--- src/rtl/seq_datapath_pkg.sv ---
// Shared types and instruction decode helpers for the bus-based sequential datapath.
package seq_datapath_pkg;

  typedef enum logic [1:0] {
    OP_LOAD = 2'b00,
    OP_MOV  = 2'b01,
    OP_ADD  = 2'b10,
    OP_SUB  = 2'b11
  } op_e;

  typedef enum logic [1:0] {
    S_IDLE = 2'b00,
    S_T1   = 2'b01,
    S_T2   = 2'b10,
    S_T3   = 2'b11
  } state_e;

  localparam int unsigned MAX_IDX_W   = 4;
  localparam int unsigned MAX_INSTR_W = 2 + 2 * MAX_IDX_W;

  typedef struct packed {
    op_e                  op;
    logic [MAX_IDX_W-1:0] rx;
    logic [MAX_IDX_W-1:0] ry;
  } instr_t;

  function automatic int unsigned idx_width(input int unsigned n);
    return (n > 2) ? $clog2(n) : 1;
  endfunction

  // Fields are packed {op, rx, ry} with rx/ry each idx_w bits wide.
  function automatic instr_t decode_instr(input logic [MAX_INSTR_W-1:0] raw,
                                          input int unsigned idx_w);
    instr_t               d;
    logic [MAX_IDX_W-1:0] mask;
    mask = MAX_IDX_W'((1 << idx_w) - 1);
    d.ry = raw[MAX_IDX_W-1:0] & mask;
    d.rx = MAX_IDX_W'(raw >> idx_w) & mask;
    d.op = op_e'(raw[2*idx_w +: 2]);
    return d;
  endfunction

endpackage

--- src/rtl/seq_datapath_regfile.sv ---
// General register file: one write port, bus and debug read ports; out-of-range
// indices read as zero and never write.
module seq_datapath_regfile
  import seq_datapath_pkg::*;
#(
  parameter  int unsigned DATA_W   = 8,
  parameter  int unsigned NUM_REGS = 4,
  localparam int unsigned IDX_W    = idx_width(NUM_REGS)
) (
  input  logic              clk,
  input  logic              resetn,
  input  logic              i_we,
  input  logic [IDX_W-1:0]  i_waddr,
  input  logic [DATA_W-1:0] i_wdata,
  input  logic [IDX_W-1:0]  i_raddr,
  output logic [DATA_W-1:0] o_rdata,
  input  logic [IDX_W-1:0]  i_dbg_sel,
  output logic [DATA_W-1:0] o_dbg_data
);

  logic [DATA_W-1:0] r_regs [NUM_REGS];

  always_ff @(posedge clk or negedge resetn) begin
    if (!resetn) begin
      for (int unsigned i = 0; i < NUM_REGS; i++) r_regs[i] <= '0;
    end else if (i_we) begin
      for (int unsigned i = 0; i < NUM_REGS; i++)
        if (IDX_W'(i) == i_waddr) r_regs[i] <= i_wdata;
    end
  end

  always_comb begin
    o_rdata    = '0;
    o_dbg_data = '0;
    for (int unsigned i = 0; i < NUM_REGS; i++) begin
      if (IDX_W'(i) == i_raddr)   o_rdata    = r_regs[i];
      if (IDX_W'(i) == i_dbg_sel) o_dbg_data = r_regs[i];
    end
  end

endmodule

--- src/rtl/seq_datapath_proc.sv ---
// Sequential bus-based processor: control FSM, accumulator A, result G and an
// add/sub ALU sharing one internal bus with the register file.
module seq_datapath_proc
  import seq_datapath_pkg::*;
#(
  parameter  int unsigned DATA_W   = 8,
  parameter  int unsigned NUM_REGS = 4,
  localparam int unsigned IDX_W    = idx_width(NUM_REGS),
  localparam int unsigned INSTR_W  = 2 + 2 * IDX_W
) (
  input  logic               clk,
  input  logic               resetn,
  input  logic               run,
  input  logic [INSTR_W-1:0] instr,
  input  logic [DATA_W-1:0]  data,
  output logic               busy,
  output logic               done,
  output logic [DATA_W-1:0]  bus_output,
  input  logic [IDX_W-1:0]   rd_sel,
  output logic [DATA_W-1:0]  rd_data
);

  state_e             r_state, w_next;
  logic [INSTR_W-1:0] r_ir;
  logic [DATA_W-1:0]  r_dr, r_a, r_g;

  instr_t             w_dec;
  op_e                w_op;
  logic [IDX_W-1:0]   w_rx, w_ry, w_raddr;
  logic               w_arith;
  logic [DATA_W-1:0]  w_bus, w_rdata;
  logic               w_we, w_a_ld, w_g_ld, w_done;

  assign w_dec   = decode_instr(MAX_INSTR_W'(r_ir), IDX_W);
  assign w_op    = w_dec.op;
  assign w_rx    = w_dec.rx[IDX_W-1:0];
  assign w_ry    = w_dec.ry[IDX_W-1:0];
  assign w_arith = (w_op == OP_ADD) || (w_op == OP_SUB);
  // The single bus read port serves rx in arithmetic T1, ry everywhere else.
  assign w_raddr = (r_state == S_T1 && w_arith) ? w_rx : w_ry;

  seq_datapath_regfile #(
    .DATA_W   (DATA_W),
    .NUM_REGS (NUM_REGS)
  ) u_regfile (
    .clk        (clk),
    .resetn     (resetn),
    .i_we       (w_we),
    .i_waddr    (w_rx),
    .i_wdata    (w_bus),
    .i_raddr    (w_raddr),
    .o_rdata    (w_rdata),
    .i_dbg_sel  (rd_sel),
    .o_dbg_data (rd_data)
  );

  always_ff @(posedge clk or negedge resetn) begin
    if (!resetn) r_state <= S_IDLE;
    else         r_state <= w_next;
  end

  always_comb begin
    w_next = r_state;
    case (r_state)
      S_IDLE:  if (run) w_next = S_T1;
      S_T1:    w_next = w_arith ? S_T2 : S_IDLE;
      S_T2:    w_next = S_T3;
      S_T3:    w_next = S_IDLE;
      default: w_next = S_IDLE;
    endcase
  end

  always_comb begin
    w_bus  = '0;
    w_we   = 1'b0;
    w_a_ld = 1'b0;
    w_g_ld = 1'b0;
    w_done = 1'b0;
    case (r_state)
      S_T1: begin
        if (w_arith) begin
          w_bus  = w_rdata;
          w_a_ld = 1'b1;
        end else begin
          w_bus  = (w_op == OP_LOAD) ? r_dr : w_rdata;
          w_we   = 1'b1;
          w_done = 1'b1;
        end
      end
      S_T2: begin
        w_bus  = w_rdata;
        w_g_ld = 1'b1;
      end
      S_T3: begin
        w_bus  = r_g;
        w_we   = 1'b1;
        w_done = 1'b1;
      end
      default: ;
    endcase
  end

  always_ff @(posedge clk or negedge resetn) begin
    if (!resetn) begin
      r_ir <= '0;
      r_dr <= '0;
      r_a  <= '0;
      r_g  <= '0;
    end else begin
      if (r_state == S_IDLE && run) begin
        r_ir <= instr;
        r_dr <= data;
      end
      if (w_a_ld) r_a <= w_bus;
      if (w_g_ld) r_g <= (w_op == OP_SUB) ? r_a - w_bus : r_a + w_bus;
    end
  end

  assign busy       = (r_state != S_IDLE);
  assign done       = w_done;
  assign bus_output = w_bus;

endmodule

--- config.mk ---
export PLATFORM = asap7
export DESIGN_NAME = seq_datapath_proc
export DESIGN_NICKNAME = d
export VERILOG_FILES = /design/src/rtl/seq_datapath_pkg.sv /design/src/rtl/seq_datapath_regfile.sv /design/src/rtl/seq_datapath_proc.sv
export SDC_FILE = /design/constraint.sdc
export NUM_CORES = 1
export LEC_CHECK = 0
export ABC_AREA = 1
export BUFFER_PORTS_ARGS = -buffer_cell BUFx4_ASAP7_75t_R
export CAP_MARGIN = 30
export CELL_PAD_IN_SITES_DETAIL_PLACEMENT = 2
export CELL_PAD_IN_SITES_GLOBAL_PLACEMENT = 2
export CORE_MARGIN = 1
export CORE_UTILIZATION = 42
export CORNER = BC
export CTS_CLUSTER_DIAMETER = 40
export DETAILED_ROUTE_END_ITERATION = 12
export GPL_ROUTABILITY_DRIVEN = 0
export GPL_TIMING_DRIVEN = 1
export PLACE_DENSITY_LB_ADDON = 0.2
export SLEW_MARGIN = 20
export SYNTH_ARGS = -nofsm -noshare
export SYNTH_HDL_FRONTEND = slang
export SYNTH_HIERARCHICAL = 1
export SYNTH_MINIMUM_KEEP_SIZE = 0
export SYNTH_SLANG_ARGS = --single-unit
--- constraint.sdc ---
# times in ps, capacitances in fF
create_clock -name clk -period 550 [get_ports clk]
set_input_delay 27.5 -clock clk [delete_from_list [all_inputs] [get_ports clk]]
set_output_delay 27.5 -clock clk [all_outputs]
set_load 5 [all_outputs]
==> flow_metrics.tcl, run 1 <==
set metrics [dict create \
    drtIter0Drc 74 \
    final_util_pct 48.18 \
    wl_um 1831 \
    dr.pass1.iters 2 \
    row_count 49 \
    via_per_inst 6.728 \
    max_slew_margin_pct 41.70 \
    synth_area_leaders "DFFASRHQNx1 31%, OAI21x1 13%, NOR3x1 11%" \
    vdd_drop_max_mv 4.290 \
    num_vias 5261 \
    setup_tns_ps 0 \
    synthSimpleGateAreaFrac_pct 33.76 \
    nets 700 \
    critPathLaunchType "register" \
    io_buffers 36 \
    yosysMostFrequentCell "NOR2x1" \
    core_area_um2 178.6 \
    layout_setup_ws_ps 60.83 \
    synthAdderAreaFrac_pct 0.5278 \
    finalSetupViolations 0 \
    ys_types 35 \
    drv_cap 0 \
    finClkSkew_ps 2.926 \
    dieArea_um2 242.4 \
    dpl.hpwl_um 1381 \
    ioPinCount 37 \
    track_usage_pct 9.548 \
    crit_path_max_fanout 10 \
    end_kind "register" \
    crit_top_cell "NOR2x1" \
    synthTopCellsByCount "92 x NOR2x1, 84 x OAI21x1, 73 x INVx1, 64 x DFFASRHQNx1, 58 x NAND2x1" \
    final-max-slew-violation-count 0 \
    drc 0 \
    die_h_um 15.57 \
    leakagePower_nw 41.45 \
    grt_max_degree 65 \
    synth-seq-cells 64 \
    worstMarginPinSlew_ps 186.6 \
    cp_top_family "simple AND/OR/NAND/NOR gates" \
    cts-root-buf "BUFx4" \
    cts_tree "done" \
    drive_gt1_share_pct 18.86 \
    htreeDepth 3 \
    grt_pass1_vias 5321 \
    period_share_pct 88.94 \
    powerDensity_nw_per_um2 20440 \
    start_util_pct 43.31 \
    cpPeakStageDelay_ps 54 \
    status "finished with violations" \
    n_antenna_cell 0 \
    fillers 1195 \
    synth_seq_area_share_pct 31.37 \
    numCtsBuffers 9 \
    grt.overflow.total 0 \
    finalCriticalPeriod_ps 489.2 \
    required_ps 582 \
    path_class "reg2reg" \
    synth_xor_area_share_pct 2.319 \
    grt_pass1_wl_um 2865 \
    cp_slowest_cell "DFFASRHQNx1" \
    synth_comb_area_leader "simple AND/OR/NAND/NOR gates" \
    clk_path_buf_depth 2 \
    hold_slack_ps -2.186 \
    avgSynthCellArea_um2 0.1341 \
    max_freq_mhz 2044 \
    yosysTopAreaCell "DFFASRHQNx1" \
    netlist_instances 577 \
    rsz0062_at_grt "no" \
    syn_to_final_growth_pct 11.25 \
    crit_buf_inv 4 \
    ys_warn_count 33 \
    syn_area_um2 77.35 \
    wl_per_cell_um 2.341 \
    cp_cell_sequence "INVx5 -> NAND2x2 -> NOR2x1 -> NOR2x1 -> AO21x1 -> BUFx3 -> NOR3x1 -> NOR2x1 -> NAND2x1 -> AOI21x1 -> NOR2x1 -> NAND2x1 -> NAND2x2 -> NAND2x1 -> XOR2x2 -> FAx1 -> INVx1 -> FAx1 -> INVx1 -> NAND3x1 -> OAI21x1 -> AOI21x1 -> XOR2x1 -> OAI21x1" \
    synthDominantCellAreaShare_pct 31.37 \
    clkSinkCount 64 \
    async_flop_share_pct 100.0 \
    clkTransAtPathRegs_ps 17 \
    die_x_um 15.57 \
    cp.arrival_ps 521 \
    insertion_delay_ps 47 \
    synth_compound_area_share_pct 21.41 \
    post-place-ws_ps 67.84 \
    finalHoldViolCount 3 \
    ant_nets 0 \
    violations "negative hold slack" \
    hp-class "in2async" \
    post_cts_resize_count 0 \
    ys.flop_type "DFFASRHQNx1" \
    p_total_w 0.001759 \
]
## layer usage
layer  part of all wire, %  wire length (µm)  GRT usage [%]
M5                     2.2                40          2.419
M2                      38               692          20.17
M3                      55              1015          21.72
M4                     4.5                83          1.536
M7                       0                 0              0
M6                       0                 0              0
## repair_timing
item	in CTS	in global routing
hold endpoints to repair	9	8
hold buffers	9	1
setup buffers	0	0
## power breakdown
part / switching, W / total [W] / internal (W)
combinational: 0.000812 / 0.00127 / 0.000462
clock: 0.0000710 / 0.000131 / 0.0000599
sequential: 0.0000943 / 0.000354 / 0.000260
total: 0.000977 / 0.00176 / 0.000782
## worst paths after layout
kind	from	endpoint	slack, ps	depth (start not counted)
max reg2reg	r_state[0]$_DFFE_PN0P_	r_g[7]$_DFFE_PN0P_	61	24
min	resetn	r_dr[0]$_DFFE_PN0P_	-2	2
max in group asynchronous	resetn	r_a[3]$_DFFE_PN0P_	492	2
max	r_state[0]$_DFFE_PN0P_	r_g[7]$_DFFE_PN0P_	61	24
min reg2reg	r_dr[3]$_DFFE_PN0P_	r_dr[3]$_DFFE_PN0P_	50	2
min in group clk	run	r_state[0]$_DFFE_PN0P_	4	2
## through the flow
| stage | cell area, µm² | instances |
|---|---|---|
| floorplan | 80.06 | 639 |
| global placement | 83.69 | 756 |
| detailed placement | 83.69 | 756 |
| CTS | 85.98 | 781 |
| global route | 86.05 | 782 |
| finish | 86.05 | 782 |
## sequential cells by signal, indices dropped and copies added, names as in the netlist
signal / flops
r_g: 8
r_ir: 6
r_a: 8
u_regfile/r_regs: 32
r_dr: 8
r_state: 2
## cells by family after synthesis
family / after synthesis
other: 2
buffers and inverters: 114
flip-flops: 64
AND/OR/NAND/NOR: 236
adder cells (fa/ha/maj): 2
XOR/XNOR: 11
AO/OA/AOI/OAI: 148
## placed cells by master, fill, tap and decap left out, types with 6 or more instances in the layout
master,n
BUFx2,10
DFFASRHQNx1,64
AND3x1,6
BUFx4,45
OAI21x1,84
AO21x1,23
NAND2x1,58
NAND2x2,16
NOR2x1,92
XOR2x2,7
OA21x2,11
NAND3x1,7
INVx1,73
BUFx3,9
INVx3,11
AOI21x1,23
NOR3x1,52
TIEHIx1,64
## final cells by class
type	instances	area [µm²]	area share [%]
clock buffers	11	1.268	1.474
clock inverters	5	0.3645	0.4236
inverters	88	4.432	5.151
multi-input cells	397	44.88	52.15
flip-flops and latches	64	24.26	28.19
well taps	98	2.858	3.321
tie cells	64	2.799	3.253
repair buffers	55	5.190	6.032
Note: power is estimated with default switching activity, not from simulation.
==> inputs of run 2 (changes only) <==
- REMOVE_ABC_BUFFERS: unset -> 1
- SLEW_MARGIN: 20 -> unset
==> run 2 against run 1 <==
The flow still finishes with violations (negative hold slack); fmax down 5.4%; flip-flop and latch count stayed put; combinational power barely moved; total power is 0.25% lower; sequential share of layout area fell by 0.052 points; cell count up 0.38%; count of clock-buffer cells in the layout did not move; critical endpoint is now r_g[5]$_DFFE_PN0P_.
==> flow_metrics.tcl, run 2 (synthesized netlist as in run 1, its figures left out) <==
set metrics [dict create \
    status "finished with violations" \
    violations "negative hold slack" \
    max_slew_margin_pct 50.04 \
    numCtsBuffers 9 \
    via_per_inst 6.589 \
    syn_to_final_growth_pct 11.46 \
    vdd_drop_max_mv 4.903 \
    layout_setup_ws_ps 33.00 \
    grt_pass1_vias 5241 \
    rsz0062_at_grt "no" \
    final_util_pct 48.27 \
    htreeDepth 3 \
    clkTransAtPathRegs_ps 18 \
    dpl.hpwl_um 1374 \
    place_area_um2 83.34 \
    final_design_area_no_fill_um2 86.21 \
    worstMarginPinSlew_ps 159.9 \
    drc 0 \
    period_share_pct 94.00 \
    largest_reg_flops 32 \
    post-place-ws_ps 20.72 \
    core_area_um2 178.6 \
    drv_cap 0 \
    insertion_delay_ps 48 \
    post_cts_resize_count 0 \
    die_x_um 15.57 \
    mostFrequentLayoutCell "NOR2x1" \
    fillers 1205 \
    cts_tree "done" \
    wl_m4_um 62 \
    end_kind "register" \
    cpPeakStageDelay_ps 62 \
    track_usage_pct 9.420 \
    grt_pass1_wl_um 2846 \
    wl_um 1829 \
    dr.pass1.iters 4 \
    required_ps 583 \
    path_class "reg2reg" \
    clk_path_buf_depth 2 \
    final-max-slew-violation-count 0 \
    critPathLaunchType "register" \
    finClkSkew_ps 4.141 \
    drtIter0Drc 65 \
    row_count 49 \
    nets 703 \
    r2r_cells 23 \
    stdcell_count 785 \
    hold_slack_ps -0.1217 \
    io_buffers 36 \
    die_h_um 15.57 \
    finalCriticalPeriod_ps 517.0 \
    cp.arrival_ps 550 \
    numPlacedInstances 752 \
    grt_max_degree 65 \
    r2r_start "r_state[0]$_DFFE_PN0P_" \
    clkSinkCount 64 \
    powerDensity_nw_per_um2 20350 \
    wl_per_cell_um 2.330 \
    crit_path_max_fanout 10 \
    finalSetupViolations 0 \
    grt.overflow.total 0 \
    n_antenna_cell 0 \
    ioPinCount 37 \
    dieArea_um2 242.4 \
    wl_m2_um 710 \
    hp-class "in2async" \
    regMostFlops "u_regfile/r_regs" \
    mostFrequentLayoutCells "92 x NOR2x1, 84 x OAI21x1, 73 x INVx1, 64 x DFFASRHQNx1, 64 x TIEHIx1" \
    drive_gt1_share_pct 19.21 \
    cts-root-buf "BUFx4" \
    finalHoldViolCount 1 \
    leakagePower_nw 41.50 \
    cp_slowest_cell "DFFASRHQNx1" \
    cp_cell_sequence "INVx5 -> NAND2x2 -> NOR2x1 -> NOR2x1 -> AO21x1 -> NAND2x2 -> NOR2x1 -> NOR2x1 -> NAND2x1 -> AOI21x1 -> NOR2x1 -> NAND2x1 -> NAND2x2 -> NAND2x1 -> XOR2x2 -> FAx1 -> INVx1 -> FAx1 -> INVx1 -> NAND3x1 -> OAI21x1 -> XNOR2x2 -> AO21x1" \
    wl_m3_um 1017 \
    max_freq_mhz 1934 \
    crit_top_cell "NOR2x1" \
    start_util_pct 43.31 \
    num_vias 5172 \
    ant_nets 0 \
    reg2reg_to "r_g[5]$_DFFE_PN0P_" \
    regToRegSetupSlack_ps 33 \
]
run 2: critical path: cells and delay by family, from the launching register on:
| family | cells | cell delay [ps] |
|---|---|---|
| xor+xnor | 2 | 48 |
| buf+inv | 3 | 41 |
| fa+ha+maj | 2 | 50 |
| compound gates | 4 | 82 |
| flops | 1 | 62 |
| simple gates | 12 | 211 |
run 2: worst max path at each step:
stage               cells past startpoint                 end              startpoint  slack, ps
detailed placement                     23  r_g[5]$_DFFE_PN0P_  r_state[0]$_DFFE_PN0P_         21
global placement                       21  r_g[5]$_DFFE_PN0P_  r_state[1]$_DFFE_PN0P_         38
CTS                                    21  r_g[5]$_DFFE_PN0P_  r_state[1]$_DFFE_PN0P_         17
finish                                 23  r_g[5]$_DFFE_PN0P_  r_state[0]$_DFFE_PN0P_         33
floorplan                              21  r_g[5]$_DFFE_PN0P_  r_state[1]$_DFFE_PN0P_        -44
global route                           23  r_g[5]$_DFFE_PN0P_  r_state[0]$_DFFE_PN0P_          7
run 2: cell type report:
cell class	instances	area [µm²]	share of cell area [%]
Sequential cell	64	24.26	28.14
Inverter	88	4.432	5.141
Multi-Input combinational cell	397	44.88	52.05
Tap cell	98	2.858	3.315
Tie cell	64	2.799	3.247
Clock buffer	11	1.166	1.353
Timing Repair Buffer	58	5.438	6.308
Clock inverter	5	0.3791	0.4397
run 2: where the power goes:
group	total [W]	internal [W]	switching [W]
Sequential	0.000356	0.000260	0.0000957
Combinational	0.00127	0.000464	0.000808
Clock	0.000126	0.0000543	0.0000722
run 2: metrics by stage:
stage	setup TNS, ps	total power (W)
floorplan	-159.6	0.001426
global placement	0	0.001596
detailed placement	0	0.001625
CTS	0	0.001753
global route	0	0.001827
finish	0	0.001754
run 2: what timing repair did:
action | in CTS | in global routing
setup buffers | 0 | 6
hold buffers | 10 | 1
setup endpoints to repair | 0 | 2
hold endpoints to repair | 10 | 13
run 2: per-layer routing:
layer	track usage (%)	share of wire, %
M2	19.76	39
M3	21.62	56
M4	1.358	3.4
M5	2.452	2.2
M6	0	0
M7	0	0
==> inputs of run 3 (changes only) <==
- CORE_UTILIZATION: 42 -> 45
- CTS_CLUSTER_SIZE: unset -> 28
- clock period: 550 -> 670 ps (I/O delays scaled with it)
==> run 3 against run 2 <==
The run now ends clean; clock power shrank 8%; critical path depth fell by 2; design area down 1.4%; setup slack improved by 100 ps; core utilization increased by 1.9 points; combinational power decreased by 20%; critical path type unchanged; wire length fell by 3.2%; via count down 1.7%; fmax down 2.9%.
==> flow_metrics.tcl, run 3 (synthesized netlist as in run 1, its figures left out) <==
set metrics [dict create \
    status "complete, no violations" \
    mostFrequentLayoutCell "NOR2x1" \
    insertion_delay_ps 48 \
    multi_input_area_um2 44.88 \
    io_buffers 36 \
    grt_pass1_wl_um 2789 \
    cpPeakStageDelay_ps 72 \
    leakagePower_nw 40.87 \
    final-max-slew-violation-count 0 \
    hp-class "in2reg" \
    ant_nets 0 \
    cp_slowest_cell "DFFASRHQNx1" \
    die_x_um 15.11 \
    via_per_inst 6.648 \
    core_area_um2 169.4 \
    clk_path_buf_depth 2 \
    cp_top_family "simple AND/OR/NAND/NOR gates" \
    crit_buf_inv 2 \
    worstMarginPinSlew_ps 153.4 \
    num_vias 5086 \
    cp_cell_sequence "NAND2x2 -> NOR2x1 -> AO21x1 -> NAND2x2 -> NOR2x1 -> NOR2x1 -> NAND2x1 -> AOI21x1 -> NOR2x1 -> NAND2x1 -> NAND2x2 -> NAND2x1 -> XOR2x2 -> FAx1 -> INVx1 -> FAx1 -> INVx1 -> NAND3x1 -> OAI21x1 -> XNOR2x2 -> AO21x1" \
    finClkSkew_ps 3.317 \
    dpl.hpwl_um 1364 \
    final_design_area_no_fill_um2 85.05 \
    crit_path_max_fanout 10 \
    place_area_um2 83.28 \
    dieArea_um2 228.3 \
    largest_reg_flops 32 \
    vdd_drop_max_mv 3.666 \
    path_class "reg2reg" \
    regMostFlops "u_regfile/r_regs" \
    grt_pass1_vias 5249 \
    htreeDepth 3 \
    cts_setup_buffers 0 \
    setup_tns_ps 0 \
    drive_gt1_share_pct 17.04 \
    cts_tree "done" \
    r2r_cells 21 \
    drtIter0Drc 103 \
    finalSetupViolations 0 \
    cp.arrival_ps 566 \
    numCtsBuffers 9 \
    max_slew_margin_pct 52.05 \
    grt.overflow.total 0 \
    mostFrequentLayoutCells "92 x NOR2x1, 84 x OAI21x1, 73 x INVx1, 64 x DFFASRHQNx1, 64 x TIEHIx1" \
    finalCriticalPeriod_ps 532.7 \
    crit_top_cell "NOR2x1" \
    hold_depth 2 \
    hold_buffers 0 \
    wl_per_cell_um 2.315 \
    cp.depth 21 \
    period_share_pct 79.50 \
    row_count 48 \
    cts-root-buf "BUFx4" \
    rsz0062_at_grt "no" \
    layout_setup_ws_ps 137.4 \
    n_antenna_cell 0 \
    die_h_um 15.11 \
    start_util_pct 45.67 \
    dr.pass1.iters 4 \
    clkSinkCount 64 \
    ioPinCount 37 \
    powerDensity_nw_per_um2 16920 \
    max_freq_mhz 1877 \
    post-place-ws_ps 140.0 \
    wl_um 1771 \
    fillers 1152 \
    drv_cap 0 \
    grt_max_degree 65 \
    end_kind "register" \
    required_ps 703 \
    finalHoldViolCount 0 \
    drc 0 \
    post_cts_resize_count 0 \
    nets 686 \
    critPathLaunchType "register" \
    clkTransAtPathRegs_ps 17 \
    syn_to_final_growth_pct 9.953 \
    ff_latch_area_um2 24.26 \
    track_usage_pct 9.816 \
]
==> run 3: per-stage QoR <==
stage | total power, W | hold slack [ps] | instances | util (%)
CTS | 0.001448 | 2.777 | 765 | 50.22
finish | 0.001439 | 4.019 | 765 | 50.22
detailed placement | 0.001332 | 49.84 | 750 | 49.17
global route | 0.001495 | 1.308 | 765 | 50.22
global placement | 0.001307 | 47.90 | 750 | 49.17
floorplan | 0.001171 | 16.60 | 613 | -
==> run 3: path summary, 6_finish.rpt <==
check	startpoint	to	slack (ps)
max in group asynchronous	resetn	r_a[2]$_DFFE_PN0P_	621
max reg2reg	r_state[1]$_DFFE_PN0P_	r_g[5]$_DFFE_PN0P_	137
min in group asynchronous	resetn	u_regfile/r_regs[31]$_DFFE_PN0P_	4
max	r_state[1]$_DFFE_PN0P_	r_g[5]$_DFFE_PN0P_	137
min	instr[1]	r_ir[1]$_DFFE_PN0P_	4
min reg2reg	r_g[6]$_DFFE_PN0P_	r_g[6]$_DFFE_PN0P_	50
==> run 3: report_power, final <==
group	leakage [nW]	internal [W]	switching (W)
Clock	1.39	0.0000602	0.0000560
Combinational	32.5	0.000372	0.000653
Sequential	6.98	0.000214	0.0000840
==> run 3: cell type report <==
cell class	count	share of cell area, %
clock buffers	13	1.903
flip-flops and latches	64	28.53
tie cells	64	3.292
clock inverters	2	0.1714
multi-input cells	397	52.77
well taps	96	3.292
repair buffers	41	4.835
inverters	88	5.212
==> run 3: layer usage <==
| layer | GRT usage (%) | up-vias | wire, µm |
|---|---|---|---|
| M3 | 22.57 | 167 | 992 |
| M1 | - | 1943 | - |
| M6 | 0 | 0 | 0 |
| M2 | 20.65 | 2947 | 671 |
| M5 | 2.182 | 0 | 30 |
| M7 | 0 | - | 0 |
| M4 | 1.646 | 29 | 76 |
